<file path="src/rtl/adc_sar_seq_pkg.sv">
// Shared types and default sizing for the SAR ADC scan sequencer and its conversion core.
package adc_sar_seq_pkg;

    localparam int DEF_N            = 12;
    localparam int DEF_NCH          = 4;
    localparam int DEF_AVG_LOG2_MAX = 4;
    localparam int DEF_SAMPLE_CYC   = 4;
    localparam int DEF_RDY_TIMEOUT  = 15;

    localparam int CH_W  = (DEF_NCH > 1) ? $clog2(DEF_NCH) : 1;
    localparam int AVG_W = $clog2(DEF_AVG_LOG2_MAX + 1);
    localparam int ACC_W = DEF_N + DEF_AVG_LOG2_MAX;

    typedef enum logic [2:0] {
        IDLE,
        SELECT,
        SAMPLE,
        CONVERT,
        ACCUM,
        RESULT
    } adc_sar_seq_state_t;

    typedef enum logic [1:0] {
        PH_IDLE,
        PH_SAMPLE,
        PH_CONV
    } adc_sar_core_phase_t;

    // Index widths never collapse to zero bits, even for a single channel.
    function automatic int clog2_min1(input int v);
        return (v > 1) ? $clog2(v) : 1;
    endfunction

endpackage

</file>
<file path="src/rtl/adc_sar_seq_core.sv">
// Single-conversion SAR engine: sample window, MSB-first binary search, per-bit ms_rdy timeout.
module adc_sar_seq_core
    import adc_sar_seq_pkg::*;
#(
    parameter int N           = DEF_N,
    parameter int SAMPLE_CYC  = DEF_SAMPLE_CYC,
    parameter int RDY_TIMEOUT = DEF_RDY_TIMEOUT
) (
    input  logic         clk,
    input  logic         rst,
    input  logic         start,
    input  logic         abort,
    input  logic         ms_rdy,
    input  logic         ms_cmp,
    output logic         sample_done,
    output logic         done,
    output logic         timeout,
    output logic [N-1:0] code,
    output logic         ms_sample,
    output logic [N-1:0] ms_dac,
    output logic         ms_clk
);

    localparam int SW = clog2_min1(SAMPLE_CYC);
    localparam int WW = clog2_min1(RDY_TIMEOUT);
    localparam int BW = clog2_min1(N);

    adc_sar_core_phase_t phase;
    logic [SW-1:0] scnt;
    logic [WW-1:0] wcnt;
    logic [BW-1:0] bit_idx;
    logic [N-1:0]  res;
    logic          rdy_ok;
    logic          bit_end;
    logic          gate_en;

    // ms_rdy in the first cycle of a bit is ignored so every bit takes at least two cycles.
    assign rdy_ok      = ms_rdy && (wcnt != '0);
    assign bit_end     = (phase == PH_CONV) && (rdy_ok || (wcnt == WW'(RDY_TIMEOUT - 1)));
    assign timeout     = bit_end && !rdy_ok;
    assign done        = bit_end && (bit_idx == '0);
    assign sample_done = (phase == PH_SAMPLE) && (scnt == SW'(SAMPLE_CYC - 1));
    assign code        = res;
    assign ms_sample   = (phase == PH_SAMPLE);
    assign ms_dac      = (phase == PH_CONV) ? (res | (N'(1) << bit_idx)) : '0;

    always_ff @(posedge clk) begin
        if (rst || abort) begin
            phase   <= PH_IDLE;
            scnt    <= '0;
            wcnt    <= '0;
            bit_idx <= '0;
            res     <= '0;
        end else begin
            case (phase)
                PH_IDLE: begin
                    if (start) begin
                        phase <= PH_SAMPLE;
                        scnt  <= '0;
                        res   <= '0;
                    end
                end
                PH_SAMPLE: begin
                    if (sample_done) begin
                        phase   <= PH_CONV;
                        bit_idx <= BW'(N - 1);
                        wcnt    <= '0;
                    end else begin
                        scnt <= scnt + 1'b1;
                    end
                end
                PH_CONV: begin
                    if (bit_end) begin
                        res[bit_idx] <= rdy_ok & ms_cmp;
                        wcnt         <= '0;
                        if (bit_idx == '0) phase <= PH_IDLE;
                        else bit_idx <= bit_idx - 1'b1;
                    end else begin
                        wcnt <= wcnt + 1'b1;
                    end
                end
                default: phase <= PH_IDLE;
            endcase
        end
    end

    // Enable captured on the falling edge keeps the gated comparator clock glitch-free.
    always_ff @(negedge clk) begin
        gate_en <= (phase == PH_CONV) && !rst;
    end

    assign ms_clk = clk & gate_en;

endmodule

</file>
<file path="src/rtl/adc_sar_seq.sv">
// SAR ADC scan sequencer with per-channel 2**k averaging; `ADC_SAR_SEQ_WINDOW_EN adds a window comparator.
module adc_sar_seq
    import adc_sar_seq_pkg::*;
#(
    parameter int N            = DEF_N,
    parameter int NCH          = DEF_NCH,
    parameter int AVG_LOG2_MAX = DEF_AVG_LOG2_MAX,
    parameter int SAMPLE_CYC   = DEF_SAMPLE_CYC,
    parameter int RDY_TIMEOUT  = DEF_RDY_TIMEOUT
) (
    input  logic                                   clk,
    input  logic                                   rst,
    input  logic                                   enable,
    input  logic                                   soc,
    input  logic [NCH-1:0]                         ch_mask,
    input  logic [clog2_min1(AVG_LOG2_MAX+1)-1:0]  avg_log2,
    input  logic                                   continuous,
    output logic                                   eoc,
    output logic                                   eoc_it,
    output logic                                   eoa,
    output logic [N-1:0]                           dout,
    output logic [clog2_min1(NCH)-1:0]             dout_ch,
    output logic                                   err_timeout,
`ifdef ADC_SAR_SEQ_WINDOW_EN
    input  logic [N-1:0]                           win_lo,
    input  logic [N-1:0]                           win_hi,
    output logic                                   win_it,
`endif
    output logic                                   ms_clk,
    output logic                                   ms_sample,
    output logic [clog2_min1(NCH)-1:0]             ms_chsel,
    output logic [N-1:0]                           ms_dac,
    input  logic                                   ms_rdy,
    input  logic                                   ms_cmp
);

    localparam int CHW  = clog2_min1(NCH);
    localparam int AW   = clog2_min1(AVG_LOG2_MAX + 1);
    localparam int ACCW = N + AVG_LOG2_MAX;
    localparam int CNTW = AVG_LOG2_MAX + 1;

    adc_sar_seq_state_t state, next_state;
    logic [NCH-1:0]  rem_q;
    logic [AW-1:0]   avg_q;
    logic [CHW-1:0]  chan_q;
    logic [CNTW-1:0] conv_cnt;
    logic [ACCW-1:0] acc_q;
    logic [ACCW-1:0] acc_sum;
    logic [N-1:0]    code;
    logic            core_start;
    logic            sample_done;
    logic            conv_done;
    logic            bit_timeout;
    logic            more_ch;
    logic            last_conv;

    function automatic logic [CHW-1:0] lowest(input logic [NCH-1:0] m);
        lowest = '0;
        for (int i = NCH - 1; i >= 0; i--) begin
            if (m[i]) lowest = CHW'(i);
        end
    endfunction

    assign more_ch    = |rem_q;
    assign acc_sum    = acc_q + ACCW'(code);
    assign last_conv  = (conv_cnt + 1'b1) == (CNTW'(1) << avg_q);
    assign core_start = enable && ((state == SELECT) || (state == ACCUM && !last_conv));

    adc_sar_seq_core #(
        .N           (N),
        .SAMPLE_CYC  (SAMPLE_CYC),
        .RDY_TIMEOUT (RDY_TIMEOUT)
    ) u_core (
        .clk         (clk),
        .rst         (rst),
        .start       (core_start),
        .abort       (!enable),
        .ms_rdy      (ms_rdy),
        .ms_cmp      (ms_cmp),
        .sample_done (sample_done),
        .done        (conv_done),
        .timeout     (bit_timeout),
        .code        (code),
        .ms_sample   (ms_sample),
        .ms_dac      (ms_dac),
        .ms_clk      (ms_clk)
    );

    always_ff @(posedge clk) begin
        if (rst) begin
            state       <= IDLE;
            rem_q       <= '0;
            avg_q       <= '0;
            chan_q      <= '0;
            conv_cnt    <= '0;
            acc_q       <= '0;
            dout        <= '0;
            dout_ch     <= '0;
            err_timeout <= 1'b0;
        end else begin
            state <= next_state;
            if (bit_timeout) err_timeout <= 1'b1;
            else if (state == IDLE && next_state == SELECT) err_timeout <= 1'b0;

            // A fresh scan (from IDLE or a continuous restart) re-latches the mask and depth.
            if (next_state == SELECT && (state == IDLE || !more_ch)) begin
                rem_q  <= ch_mask;
                chan_q <= lowest(ch_mask);
                avg_q  <= (avg_log2 > AW'(AVG_LOG2_MAX)) ? AW'(AVG_LOG2_MAX) : avg_log2;
            end else if (next_state == SELECT) begin
                chan_q <= lowest(rem_q);
            end

            if (state == SELECT) begin
                rem_q    <= rem_q & ~(NCH'(1) << chan_q);
                conv_cnt <= '0;
                acc_q    <= '0;
            end
            if (state == ACCUM && enable) begin
                acc_q    <= acc_sum;
                conv_cnt <= conv_cnt + 1'b1;
            end
            if (state == ACCUM && next_state == RESULT) begin
                dout    <= N'(acc_sum >> avg_q);
                dout_ch <= chan_q;
            end
        end
    end

    always_comb begin
        next_state = state;
        if (!enable) begin
            next_state = IDLE;
        end else begin
            case (state)
                IDLE:    if (soc && |ch_mask) next_state = SELECT;
                SELECT:  next_state = SAMPLE;
                SAMPLE:  if (sample_done) next_state = CONVERT;
                CONVERT: if (conv_done) next_state = ACCUM;
                ACCUM:   next_state = last_conv ? RESULT : SAMPLE;
                RESULT:  next_state = (more_ch || (continuous && |ch_mask)) ? SELECT : IDLE;
                default: next_state = IDLE;
            endcase
        end
    end

    always_comb begin
        eoc      = (state == IDLE);
        eoc_it   = (state == RESULT);
        eoa      = (state == RESULT) && !more_ch;
        ms_chsel = (state == IDLE) ? '0 : chan_q;
    end

`ifdef ADC_SAR_SEQ_WINDOW_EN
    assign win_it = eoc_it && (win_lo <= win_hi) && ((dout < win_lo) || (dout > win_hi));
`endif

endmodule
</file>
<file path="config.mk">
export PLATFORM = asap7
export DESIGN_NAME = adc_sar_seq
export DESIGN_NICKNAME = d
export VERILOG_FILES = /design/src/rtl/adc_sar_seq_pkg.sv /design/src/rtl/adc_sar_seq_core.sv /design/src/rtl/adc_sar_seq.sv
export SDC_FILE = /design/constraint.sdc
export NUM_CORES = 1
export LEC_CHECK = 0
export BUFFER_PORTS_ARGS = -buffer_cell BUFx4_ASAP7_75t_R
export CAP_MARGIN = 20
export CORE_AREA = 1 1 13.7 13.9
export CORNER = TC
export DETAILED_ROUTE_END_ITERATION = 12
export DIE_AREA = 0 0 14.7 14.9
export GPL_TIMING_DRIVEN = 1
export HOLD_SLACK_MARGIN = 8.0
export MAX_ROUTING_LAYER = M5
export PLACE_DENSITY_LB_ADDON = 0.3
export SLEW_MARGIN = 20
export SYNTH_ARGS = -nofsm -noshare
export SYNTH_HDL_FRONTEND = slang
export SYNTH_SLANG_ARGS = --single-unit
</file>
<file path="constraint.sdc">
# times in ps, capacitances in fF
create_clock -name clk -period 363 [get_ports clk]
set_input_delay 36.3 -clock clk [delete_from_list [all_inputs] [get_ports clk]]
set_output_delay 36.3 -clock clk [all_outputs]
set_load 2 [all_outputs]
</file>
<file path="asap7_excerpts/config.mk">
# From asap7/config.mk (excerpt)
# The design's config.mk overrides what is set with ?=.
export DONT_USE_CELLS          = *x1p*_ASAP7* *xp*_ASAP7*
export DONT_USE_CELLS          += SDF* ICG*
export PLACE_DENSITY ?= 0.60
export MIN_ROUTING_LAYER       ?= M2
export MIN_CLK_ROUTING_LAYER   ?= M4
export MAX_ROUTING_LAYER       ?= M7
</file>
<file path="asap7_excerpts/tech.lef">
# From asap7/lef/asap7_tech_1x_201209.lef (excerpt)
LAYER M2
  TYPE ROUTING ;
  DIRECTION HORIZONTAL ;
  WIDTH 0.018 ;
  PITCH 0.045 0.036 ;
END M2
LAYER M3
  TYPE ROUTING ;
  DIRECTION VERTICAL ;
  PITCH 0.036 ;
  WIDTH 0.018 ;
END M3
LAYER M4
  TYPE ROUTING ;
  DIRECTION HORIZONTAL ;
  PITCH 0.048 ;
  WIDTH 0.024 ;
END M4
LAYER M5
  TYPE ROUTING ;
  DIRECTION VERTICAL ;
  PITCH 0.048 ;
  WIDTH 0.024 ;
END M5
LAYER M6
  TYPE ROUTING ;
  DIRECTION HORIZONTAL ;
  PITCH 0.064 ;
  WIDTH 0.032 ;
END M6
LAYER M7
  TYPE ROUTING ;
  DIRECTION VERTICAL ;
  PITCH 0.064 ;
  WIDTH 0.032 ;
  TYPE ROUTING ;
  DIRECTION VERTICAL ;
END M7
# From asap7/lef/asap7sc7p5t_28_R_1x_220121a.lef (excerpt)
SITE asap7sc7p5t
  CLASS CORE ;
  SIZE 0.054 BY 0.270 ;
END asap7sc7p5t
</file>
<file path="asap7_excerpts/setRC.tcl">
# From asap7/setRC.tcl (excerpt)
# Resistance in kohm and capacitance in fF, per um of wire. Final timing uses extracted values instead.
set_layer_rc -layer M2 -resistance 4.62311E-02 -capacitance 1.84542E-01
set_layer_rc -layer M3 -resistance 3.63251E-02 -capacitance 1.53955E-01
set_layer_rc -layer M4 -resistance 2.03083E-02 -capacitance 1.89434E-01
set_layer_rc -layer M5 -resistance 1.93005E-02 -capacitance 1.71593E-01
set_layer_rc -layer M6 -resistance 1.18619E-02 -capacitance 1.76146E-01
set_layer_rc -layer M7 -resistance 1.25311E-02 -capacitance 1.47030E-01
set_wire_rc -signal -resistance 3.23151E-02 -capacitance 1.73323E-01
set_wire_rc -clock -resistance 5.13971E-02 -capacitance 1.44549E-01
</file>
<file path="asap7_excerpts/cells.lib">
/* Excerpt of the cell library that the flow read, with its values unchanged. It holds, for a
   selection of cell families, the type with the most instances after synthesis. The tables are
   samples, cut to their first index points. All files have the units and conditions of the first.
   Everything else is left out. */
/* asap7/lib/NLDM/asap7sc7p5t_INVBUF_RVT_TT_nldm_220122.lib.gz */
library (asap7sc7p5t_INVBUF_RVT_TT_nldm_211120) {
  delay_model : table_lookup;
  capacitive_load_unit (1,ff);
  leakage_power_unit : "1pW";
  time_unit : "1ps";
  voltage_unit : "1V";
  nom_temperature : 25;
  nom_voltage : 0.7;
  operating_conditions (PVT_0P7V_25C) {
    process : 1;
    temperature : 25;
    voltage : 0.7;
  }
  cell (INVx1_ASAP7_75t_R) {
    area : 0.04374;
    leakage_power () {
      value : 51.1588;
    }
    pin (Y) {
      direction : output;
      function : "!A";
      max_capacitance : 46.08;
    }
    pin (A) {
      direction : input;
      capacitance : 0.619928;
    }
  }
}
/* asap7/lib/NLDM/asap7sc7p5t_SEQ_RVT_TT_nldm_220123.lib */
library (asap7sc7p5t_SEQ_RVT_TT_nldm_220123) {
  power_lut_template (passive_power_template_7x1) {
    variable_1 : input_transition_time;
  }
  cell (DFFHQNx1_ASAP7_75t_R) {
    area : 0.2916;
    leakage_power () {
      value : 229.737;
    }
    pin (QN) {
      direction : output;
      function : "IQN";
      max_capacitance : 46.08;
    }
    pin (CLK) {
      direction : input;
      capacitance : 0.474736;
      internal_power () {
        when : "(!D * !QN)";
        fall_power (passive_power_template_7x1) {
          index_1 ("5, 10");
          values ( \
            "0.573837, 0.570405" \
          );
        }
      }
    }
    pin (D) {
      direction : input;
      capacitance : 0.558822;
    }
    ff (IQN,IQNN) {
      clocked_on : "CLK";
      next_state : "!D";
    }
  }
}
/* asap7/lib/NLDM/asap7sc7p5t_SIMPLE_RVT_TT_nldm_211120.lib.gz */
library (asap7sc7p5t_SIMPLE_RVT_TT_nldm_211120) {
  cell (OR3x1_ASAP7_75t_R) {
    area : 0.08748;
    leakage_power () {
      value : 98.7865;
    }
    pin (Y) {
      direction : output;
      function : "(A) + (B) + (C)";
      max_capacitance : 46.08;
    }
    pin (A) {
      direction : input;
      capacitance : 0.591509;
    }
    pin (B) {
      direction : input;
      capacitance : 0.553062;
    }
    pin (C) {
      direction : input;
      capacitance : 0.553348;
    }
  }
}
</file>
## The excerpt's cells in the synthesized netlist

Cells by type:

| library cell | count | area (µm²) |
|---|---|---|
| INVx1 | 75 | 3.280 |
| DFFHQNx1 | 72 | 20.995 |
| OR3x1 | 54 | 4.724 |
| other types (40) | 508 | 55.506 |
| total | 709 | 84.506 |

==> metrics.md <==
| Metric | Value |
|---|---|
| Area grow syn2layout | 18.5% |
| Failing checks | setup timing |
| Worst Clk Skew | 5.58 ps |
| Port Buffers | 47 |
| Routed wire length | between 1500 and 2000 um |
| Top cell type's share of synthesized area | 24.8% |
| Cells after Synth | 709 |
| Die Ht | 14.9 um |
| R2R depth | 9 |
| Initial core utilization | 52.7% |
| Cell area after layout | 100 um2 |
| Worst endpoint required time | 327 ps |
| DRT iter0 DRCs | 159 |
| DR vias | 6751 |
| Slowest stage cell, crit path | DFFLQNx1 |
| Antenna diode instance count | 0 |
| Mapped Area | 84.5 um2 |
| Core Box Area | 160 um2 |
| Routed wl M4 | 159 um |
| Sequential share of the synthesized area | 25.2% |
| PD cells | between 5000 and 6000 nW/um2 |
| Die ar. | ~220 um2 |
| FP Rows | 47 |
| Crit path cell chain | INVx1 > AND2x2 > BUFx6f |
| Chip width | around 15 um |
| Largest net degree at the start of global routing | 31 |
| Mean Syn Cell Area | around 0.12 um2 |
| Hold worst-path end | u_core.code[1] |
| Setup WS pre-CTS | -17.3 ps |
| Vias in the first global route | 6219 |
| Slowest stage delay, CP | about 57 ps |
| Synth Net Count | 724 |
| Fill count | 845 |
| Hold Vio Cnt, Final | 0 |
| Most common cell in the netlist | INVx1 |
| Crit path DAT | 378 ps |
| Max-Cap Viols | 0 |
| Clock slew at reported path FFs | 25 ps |
| Worst hold path depth | 4 |
| Reg-to-reg slack, setup | -19 ps |
| FF-to-FF Start | u_core.code[1] |
| Crit path buf inv count | 2 |
| Worst hold start | ms_cmp |
| Most area-consuming cells after synthesis | DFFHQNx1 25%, OR3x1 5.6%, OA21x2 5.3%, AOI21x1 4.7%, AO21x1 4.7% |
| Final setup fails | 14 |
| Synth top cells by count | 75 x INVx1, 72 x DFFHQNx1, 54 x OR3x1 |
| Slew headroom | between 60 and 70% |
| Grt ovf | 0 |
| Status | complete, but fails checks |
| Worst r2r dst | dout[8] |
| Average wire per standard cell | about 1.9 um |
| Critical Path Fanout Max | 1 |
| Final Power | 0.515 mW |
| CTS tree | built |
| DP HPWL | 1350 um |
| Ys Warns | 1 |
| First-pass GRT wire length | 2890 um |
| Vias per Instance | 7.32 |
| Post-DRT Antenna Nets | 0 |
| Synthesized flop and latch total | 73 |
| Area after DPL | 95.4 um2 |
| # DRC | 0 |
| Lkg Pwr | 112 nW |
| Share of layout cells above drive strength 1 | 42.0% |
| Measured slew at the worst slew-check pin | 126 ps |
| Asr flop ratio synth | 0% |
| Clock Latency Late Sink | 89 ps |
| Initial DRT Pass Iterations | 4 |
| Final Net Count | 838 |
| Crit start category | flop |
| M2 Wirelength | 704 um |
| Crit path capture type | primary output |
| Crit path kind | flop to primary output |
| Post-route setup slack | -51.7 ps |
| DR WL M3 | 880 um |
| CP top delay family | flip-flops |
| Min-delay worst type | primary input to flop |
| Netlist cell types | between 40 and 50 |
| GP Congestion | 0.637 |
| IO Count | 48 |
| Hold_ws | between 10 and 15 ps |
| Final-report max-slew violation count | 0 |
| Main synth FF type | DFFHQNx1 |
| Overall Global Routing Usage | 13.0% |
| Fin util | about 62% |
| RSZ-0062 raised after global routing | true |
| Synth area leader | DFFHQNx1 |
| Peak supply drop | between 2 and 3 mV |
==> report_power, final <==
group / total, mW / switching, mW / internal (mW)
combinational: 0.0580 / 0.0307 / 0.0272
clock: 0.215 / 0.0891 / 0.126
sequential: 0.242 / 0.00270 / 0.239
total: 0.515 / 0.122 / 0.392
==> through the flow <==
step                      cells  TNS [ps]
after floorplan             709     -33.6
after global routing        922      -343
final                       922      -183
after global placement      880     -30.4
after detailed placement    880      -107
after CTS                   918      -110
==> sequential cells by signal (all words and copies together), names as in the netlist <==
register,cells
acc_q,16
dout,12
u_core.code,12
conv_cnt,5
rem_q,4
u_core.bit_idx,4
u_core.wcnt,4
avg_q,3
state,3
chan_q,2
dout_ch,2
u_core.phase,2
u_core.scnt,2
err_timeout,1
u_core.gate_en,1
==> what timing repair did <==
action / 4_1_cts / 5_1_grt
hold endpoints to repair: 8 / 0
setup buffers: 5 / 5
endpoints found under the setup margin: 16 / 24
pin swaps: 21 / 15
gates resized for setup: 8 / 2
hold buffers: 14 / 0
==> final cells by class <==
class | instances | area, um2 | share of cell area, %
Clock inverter | 2 | 0.146 | 0.146
Clock buffer | 18 | 2.49 | 2.49
Timing Repair Buffer | 151 | 14.0 | 13.9
Multi-Input combinational cell | 509 | 56.2 | 56.1
Inverter | 75 | 3.30 | 3.29
Sequential cell | 73 | 21.3 | 21.3
Tap cell | 94 | 2.74 | 2.74
==> tightest hold or removal path: cells and delay by family <==
| family | cells | cell delay (ps) |
|---|---|---|
| AND/OR/NAND/NOR | 1 | 33 |
| buffers and inverters | 2 | 30 |
| AO/OA/AOI/OAI | 1 | 14 |
==> cells in the final DEF (no fill, tap or decap), types with 3 or more instances in the layout <==
| master | count |
|---|---|
| AOI211x1 | 4 |
| AO221x1 | 10 |
| BUFx2 | 15 |
| XOR2x2 | 11 |
| NAND2x1 | 42 |
| NOR2x1 | 37 |
| OR3x1 | 54 |
| NOR3x1 | 5 |
| AND3x1 | 40 |
| BUFx3 | 86 |
| OA221x2 | 4 |
| MAJx2 | 6 |
| AOI21x1 | 34 |
| XNOR2x2 | 14 |
| OA211x2 | 17 |
| AO32x1 | 5 |
| AND2x2 | 37 |
| BUFx4 | 58 |
| OR2x2 | 14 |
| OA21x2 | 44 |
| AO21x1 | 43 |
| OA31x2 | 12 |
| BUFx6f | 6 |
| AO211x2 | 4 |
| AND4x1 | 6 |
| BUFx10 | 3 |
| OR4x1 | 22 |
| OAI21x1 | 7 |
| INVx1 | 74 |
| OAI22x1 | 14 |
| DFFHQNx1 | 72 |
==> worst max path at each step <==
stage / from / to / depth (start not counted)
4_1_cts: u_core.gate_en / ms_clk / 3
2_1_floorplan: u_core.code[1] / dout[8] / 10
3_3_place_gp: u_core.code[1] / dout[8] / 10
6_report: u_core.gate_en / ms_clk / 3
5_1_grt: u_core.gate_en / ms_clk / 3
3_5_place_dp: u_core.code[1] / dout[8] / 10
==> cell families (layout without fill, tap and decap cells) <==
logic type	Yosys count	count (layout)	share of synthesized area, %
xor+xnor	25	25	4.74
compound gates	212	212	31.4
flops	73	73	25.2
buf+inv	127	246	8.76
simple gates	265	265	28.7
fa+ha+maj	7	7	1.17
==> per-layer routing <==
layer	track usage [%]	part of all wire, %
M4	2.30	9.0
M7	-	0
M5	2.19	1.7
M2	23.8	40
M3	20.1	50
M6	-	0
No activity file was read; power rests on OpenSTA's default activity.
